## config.mk

```make
export PLATFORM = asap7
export DESIGN_NAME = svn_seg_scan_ctrl
export DESIGN_NICKNAME = d
export VERILOG_FILES = /design/src/rtl/svn_seg_scan_ctrl.sv
export SDC_FILE = /design/constraint.sdc
export NUM_CORES = 1
export LEC_CHECK = 0
export ABC_AREA = 1
export BUFFER_PORTS_ARGS = -buffer_cell BUFx2_ASAP7_75t_R
export CAP_MARGIN = 20
export CORE_ASPECT_RATIO = 1.5
export CORE_UTILIZATION = 30
export CORNER = WC
export CTS_BUF_LIST = BUFx4_ASAP7_75t_R BUFx8_ASAP7_75t_R BUFx16f_ASAP7_75t_R
export CTS_CLUSTER_DIAMETER = 30
export DETAILED_ROUTE_END_ITERATION = 8
export PLACE_DENSITY = 0.57
export SLEW_MARGIN = 10
export SYNTH_ARGS = -nofsm -noshare
export SYNTH_HDL_FRONTEND = slang
export SYNTH_SLANG_ARGS = --single-unit
```

## constraint.sdc

```tcl
# times in ps, capacitances in fF
create_clock -name clk_i -period 460 [get_ports clk_i]
set_clock_uncertainty 10 [all_clocks]
set_input_delay 23 -clock clk_i [delete_from_list [all_inputs] [get_ports clk_i]]
set_output_delay 23 -clock clk_i [all_outputs]
set_load 2 [all_outputs]
```

## src/rtl/svn_seg_scan_ctrl.sv

```systemverilog
// Multiplexed seven-segment scan controller: per-digit pattern registers,
// round-robin digit select with leading dead time and PWM brightness.
module svn_seg_scan_ctrl #(
    parameter int DIGITS   = 4,
    parameter int SCAN_DIV = 1000,
    parameter int DEAD     = 2,
    parameter int PWM_BITS = 4
) (
    input  logic                        clk_i,
    input  logic                        rst_i,
    input  logic                        wr_en_i,
    input  logic [$clog2(DIGITS)-1:0]   wr_addr_i,
    input  logic [7:0]                  wr_data_i,
    input  logic [PWM_BITS-1:0]         bright_i,
    input  logic                        blank_i,
    output logic [7:0]                  display_o,
    output logic [DIGITS-1:0]           seg_sel_o,
    output logic                        frame_o
);

    localparam int AW = $clog2(DIGITS);
    localparam int SW = $clog2(SCAN_DIV);

    localparam logic [SW-1:0]     S_LAST  = SW'(SCAN_DIV - 1);
    localparam logic [SW-1:0]     DEAD_S  = SW'(DEAD);
    localparam logic [AW-1:0]     D_LAST  = AW'(DIGITS - 1);
    localparam logic [DIGITS-1:0] SEL_ONE = DIGITS'(1);

    logic [SW-1:0]       s_reg;
    logic [AW-1:0]       d_reg;
    logic [PWM_BITS-1:0] p_reg;
    logic [7:0]          pat_reg [DIGITS];

    logic [DIGITS-1:0]   wr_hit;
    logic                lit_next;
    logic [DIGITS-1:0]   sel_next;
    logic [7:0]          disp_next;
    logic                frame_next;

    logic [7:0]          display_reg;
    logic [DIGITS-1:0]   seg_sel_reg;
    logic                frame_reg;

    // Out-of-range addresses match no decode line, so they are silently dropped.
    generate
        for (genvar gi = 0; gi < DIGITS; gi++) begin : g_wr_dec
            assign wr_hit[gi] = wr_en_i && (wr_addr_i == AW'(gi));
        end
    endgenerate

    always_comb begin
        lit_next   = (s_reg >= DEAD_S) && (p_reg < bright_i) && !blank_i;
        sel_next   = '0;
        disp_next  = '0;
        frame_next = (s_reg == '0) && (d_reg == '0);
        if (lit_next) begin
            sel_next  = SEL_ONE << d_reg;
            disp_next = pat_reg[d_reg];
        end
    end

    always_ff @(posedge clk_i or posedge rst_i) begin
        if (rst_i) begin
            s_reg       <= '0;
            d_reg       <= '0;
            p_reg       <= '0;
            display_reg <= '0;
            seg_sel_reg <= '0;
            frame_reg   <= 1'b0;
            for (int i = 0; i < DIGITS; i++) begin
                pat_reg[i] <= '0;
            end
        end else begin
            p_reg <= p_reg + 1'b1;
            if (s_reg == S_LAST) begin
                s_reg <= '0;
                d_reg <= (d_reg == D_LAST) ? '0 : d_reg + 1'b1;
            end else begin
                s_reg <= s_reg + 1'b1;
            end
            for (int i = 0; i < DIGITS; i++) begin
                if (wr_hit[i]) begin
                    pat_reg[i] <= wr_data_i;
                end
            end
            // Output regs sample the pattern file after any earlier write has landed.
            display_reg <= disp_next;
            seg_sel_reg <= sel_next;
            frame_reg   <= frame_next;
        end
    end

    assign display_o = display_reg;
    assign seg_sel_o = seg_sel_reg;
    assign frame_o   = frame_reg;

endmodule

```

==> flow_summary.yaml, run 1 <==
sta:
  rsz0062_at_grt: "no"
  setup_viol: 0
  max_freq_ghz: 2.51
  worst_pin_slew_ps: 233
  slew_viol_final: 0
  min_period_ps: 398
  finalHoldViolCount: 0
  setup_tns_ps: 0
  timing.final.crit_share_pct: 86.6
  slew-limit-headroom_pct: 27.2
cts:
  cts_hold_buf: 18
  numCtsBuffers: 9
  clkSinkCount: 61
  cts_setup_buffers: 0
  cts_root_buf: "BUFx4"
  h-tree-depth: 3
  clkLatencyLatePin_ps: 89
  clk_path_buf_depth: 2
  cts_tree: "built"
  ctsResizeCount: 0
  clk_pin_slew_worst_paths_ps: 32
floorplan:
  die_h_um: 17.3
  die_width_um: 12.2
  dieArea_sq_um: 210
  rows: 56
  ios: 31
  start_util_pct: 30.5
  coreArea_sq_um: 153
cells_and_area:
  multi_input_area_sq_um: 20.4
  diodes: 0
  syn2layout_area_growth_pct: 20.7
  layout_common_cells: "DFFASRHQNx1, TIEHIx1, BUFx2, NAND2x1, OA21x2"
  register_area_sq_um: 23.1
  largest_reg_flops: 32
  nFillCells: 725
  design_area_sq_um: 56.2
  fin_nets: 398
  final_layout_size_suffix_gt1_share_pct: 33.8
detailed_routing:
  route.vias.total: 2592
  dr.pass1.iters: 3
  drtAntennaViolNets: 0
  wl_um: 729
  drc: 0
  wl_per_cell_um: 1.47
  drtIter0Drc: 54
  via_per_inst: 5.22
placement:
  gp_congestion: 0.518
  hpwl_um: 521
  port_buffers: 30
  place_area_sq_um: 53.3
logic_synthesis:
  avgSynthCellArea_sq_um: 0.172
  yosys.area_share.simple_pct: 25.9
  synthTopCellsByArea: "DFFASRHQNx1, NOR3x2, NAND2x1"
  ys_seq_elements: 61
  yosysTopAreaCellShare_pct: 49.6
  synthAdderAreaFrac_pct: 0
  synth_top_area_cell: "DFFASRHQNx1"
  synth_comb_area_leader: "simple AND/OR/NAND/NOR gates"
  synth-compound-area-share_pct: 14.7
  syn_area_sq_um: 46.6
  ys_seq_area_share_pct: 49.6
  ys_warn_count: 1
  synth_xor_area_share_pct: 3.16
  yosys.cell_types.count: 29
  netlist_instances: 271
setup_path:
  reg2reg_depth: 4
  setup.worst_path.end_class: "flop"
  cp.arrival_ps: 462
  start_kind: "flop"
  required_ps: 523
  criticalPathCategory: "flop to flop"
  cp_max_fo: 12
power_and_ir_drop:
  ir_worst_vdd_uv: 1410
  power.total_uw: 254
  p_leak_nw: 520
  power_per_cell_area_nw_per_um2: 4530
global_routing:
  overflow: 0
  grt_max_degree: 42
  first_global_vias: 2671
  grt_pass1_wl_mm: 1.23
  track_usage_pct: 4.57
run_status:
  outcome: "finished clean"
worst_hold_path:
  hold_class: "input pin to flop"
  min_path_cells: 4
flow_run:
  maxCapViolCount: 0
[per-layer routing]
metal | up-vias | global-route usage, % | wire length [um]
M7 | - | 0 | 0
M6 | 0 | 0 | 0
M5 | 0 | 2.20 | 27
M4 | 25 | 1.06 | 35
M3 | 72 | 9.39 | 380
M2 | 1474 | 9.74 | 285
M1 | 1021 | - | -
[critical path, cell delays in order, from the launching register on]
cell	delay (ps)
DFFASRHQNx1	122
NAND2x1	29
NOR3x1	24
AND3x2	133
NOR3x1	64
[synthesized netlist by cell type (all sizes together)]
cell type and count:
AND3 5, AND4 1, AO21 8, AOI21 3
BUF 12, DFFASRHQN 61, INV 29, NAND2 41
NAND3 3, NOR2 29, NOR3 15, OA21 26
OAI21 7, OAI22 16, OR2 1, OR3 4
TIEHI 1, XNOR2 1, XOR2 8
[kinds of logic (layout without fill, tap and decap cells)]
group,count (synthesis),count (layout)
simple gates,99,99
other cells,1,61
buf+inv,41,95
xor+xnor,9,9
compound gates,60,60
flops,61,61
[worst paths after layout]
path	startpoint	to	slack (ps)
max	s_reg[2]$_DFF_PP0_	seg_sel_o[3]$_DFF_PP0_	62
min	wr_data_i[2]	pat_reg[26]$_DFFE_PP0P_	11
max reg2reg	s_reg[2]$_DFF_PP0_	seg_sel_o[3]$_DFF_PP0_	62
min reg2reg	p_reg[0]$_DFF_PP0_	p_reg[0]$_DFF_PP0_	79
max in group asynchronous	rst_i	pat_reg[8]$_DFFE_PP0P_	289
min in group asynchronous	rst_i	frame_o$_DFF_PP0_	20
[stage by stage]
stage	worst slack (ps)	instances	util, %	hold slack [ps]
final	61.8	497	36.8	11.2
after global routing	44.7	497	36.8	7.55
after CTS	59.0	497	36.8	8.56
after detailed placement	62.2	463	34.9	57.5
after global placement	63.7	463	34.9	56.7
after floorplan	108	331	-	23.6
[cell type report]
cell class | count | area share, %
flip-flops and latches | 61 | 41.1
multi-input cells | 168 | 36.3
repair buffers | 50 | 6.64
well taps | 112 | 5.81
tie cells | 61 | 4.75
inverters | 29 | 2.62
clock buffers | 12 | 2.31
clock inverters | 4 | 0.493
[where the power goes]
part	internal, mW	leakage [nW]	switching, mW
Sequential	0.111	144	0.0102
Combinational	0.0248	351	0.0236
Clock	0.0417	25.3	0.0431
Total	0.177	520	0.0769
(Power assumes the default switching activity.)
==> run 2, diff against run 1 <==
Clock period 460 ps to 510 ps, I/O delays scaled along.
==> run 2 against run 1 <==
Clock-buffer cell count grew 1. Non-clock buffer count is the same. Setup slack gained 49 ps. Global-route usage is essentially flat. Cell area grew 0.21%. Worst hold slack gained 2.2 ps. Sequential share of layout area shrank 0.085 points. Critical path depth is the same. Sequential cell count is the same. Critical path type unchanged. Critical endpoint is now seg_sel_o[1]$_DFF_PP0_. Highest routed layer unchanged.
==> flow_summary.yaml, run 2 (synthesized netlist as in run 1, its figures left out) <==
run_status:
  outcome: "finished clean"
global_routing:
  track_usage_pct: 4.60
  grt_max_degree: 51
  grt_pass1_wl_mm: 1.23
  overflow: 0
  first_global_vias: 2613
sta:
  worst_pin_slew_ps: 244
  slew-limit-headroom_pct: 23.9
  rsz0062_at_grt: "no"
  timing.final.crit_share_pct: 78.3
  min_period_ps: 399
  max_freq_ghz: 2.50
  setup_tns_ps: 0
  slew_viol_final: 0
  setup_viol: 0
  worst_slack_ps: 111
  finalHoldViolCount: 0
cts:
  clkSinkCount: 61
  cts_root_buf: "BUFx4"
  clk_path_buf_depth: 2
  h-tree-depth: 3
  clk_pin_slew_worst_paths_ps: 31
  cts_tree: "built"
  numCtsBuffers: 9
  clkLatencyLatePin_ps: 90
cells_and_area:
  register_area_sq_um: 23.1
  largest_reg_flops: 32
  layout_common_cells: "DFFASRHQNx1, TIEHIx1, BUFx2, NAND2x1, OA21x2"
  final_layout_size_suffix_gt1_share_pct: 33.8
  fin_nets: 398
  diodes: 0
  multi_input_area_sq_um: 20.4
  nFillCells: 722
  syn2layout_area_growth_pct: 20.9
floorplan:
  die_h_um: 17.3
  ios: 31
  dieArea_sq_um: 210
  die_width_um: 12.2
  coreArea_sq_um: 153
  start_util_pct: 30.5
  rows: 56
detailed_routing:
  drc: 0
  drtIter0Drc: 54
  drtAntennaViolNets: 0
  wl_per_cell_um: 1.47
  m4_length_um: 49
  via_per_inst: 5.28
  wl_um: 733
  route.vias.total: 2622
  m2_length_um: 268
  routed-wl-m3_um: 389
  dr.pass1.iters: 2
worst_hold_path:
  hold_class: "input pin to flop"
setup_path:
  start_kind: "flop"
  required_ps: 576
  crit_buf_inv: 0
  cp_cell_sequence: "NAND2x1 -> NOR3x1 -> AND3x2 -> NOR3x2"
  cp_max_fo: 12
  critical_path.top_delay_family: "simple AND/OR/NAND/NOR gates"
  setup.worst_path.end_class: "flop"
  cp.arrival_ps: 466
  slowest_stage: "AND3x2"
  criticalPathCategory: "flop to flop"
  max_stage_delay_ps: 135
placement:
  gp_congestion: 0.517
  hpwl_um: 525
  place_ws_ps: 110
  port_buffers: 30
flow_run:
  maxCapViolCount: 0
power_and_ir_drop:
  p_leak_nw: 522
  ir_worst_vdd_uv: 1120
  power_per_cell_area_nw_per_um2: 4190
[run 2: repair_timing]
item	CTS	global route
hold endpoints to repair	81	1
hold buffers	17	1
resized for setup	0	0
setup buffers	0	0
[run 2: path summary, 6_finish.rpt]
| kind | start | end | slack, ps | cells past startpoint |
|---|---|---|---|---|
| max in group asynchronous | rst_i | d_reg[1]$_DFFE_PP0P_ | 320 | 5 |
| max | s_reg[2]$_DFF_PP0_ | seg_sel_o[1]$_DFF_PP0_ | 111 | 4 |
| min reg2reg | p_reg[0]$_DFF_PP0_ | p_reg[0]$_DFF_PP0_ | 80 | 0 |
| min | wr_data_i[3] | pat_reg[27]$_DFFE_PP0P_ | 13 | 4 |
| min in group asynchronous | rst_i | frame_o$_DFF_PP0_ | 19 | 4 |
| max reg2reg | s_reg[2]$_DFF_PP0_ | seg_sel_o[1]$_DFF_PP0_ | 111 | 4 |
[run 2: through the flow]
step                utilization [%]  power (mW)  std cells  area, sq um  hold WS, ps
floorplan                         -       0.147        331         49.2         26.1
global placement               34.9       0.153        463         53.3         58.9
detailed placement             34.9       0.154        463         53.3         60.0
CTS                            36.9       0.238        496         56.3         3.28
global route                   36.9       0.244        497         56.3         11.1
finish                         36.9       0.236        497         56.3         13.4
[run 2: layout make-up]
type / instances / share of cell area (%)
flip-flops and latches: 61 / 41.0
multi-input cells: 168 / 36.2
repair buffers: 50 / 6.50
well taps: 112 / 5.80
tie cells: 61 / 4.74
clock buffers: 13 / 2.74
inverters: 29 / 2.61
clock inverters: 3 / 0.388
[run 2: metal layers]
layer  vias up  GRT usage [%]  part of all wire, %
M1        1022              -                    -
M2        1499           9.65                   37
M3          78           9.58                   53
M4          23           1.30                  6.7
M5           0           1.99                  3.5
M6           0              0                    0
M7           -              0                    0
[run 2: tightest hold or removal path: cells and delay by family]
family,cells,cell delay [ps]
buf+inv,3,81
compound gates,1,33
[run 2: report_power, final]
group | internal [mW] | leakage [nW] | switching, mW
Combinational | 0.0222 | 349 | 0.0213
Sequential | 0.0998 | 144 | 0.00926
Clock | 0.0446 | 29.6 | 0.0385
Total | 0.167 | 522 | 0.0691
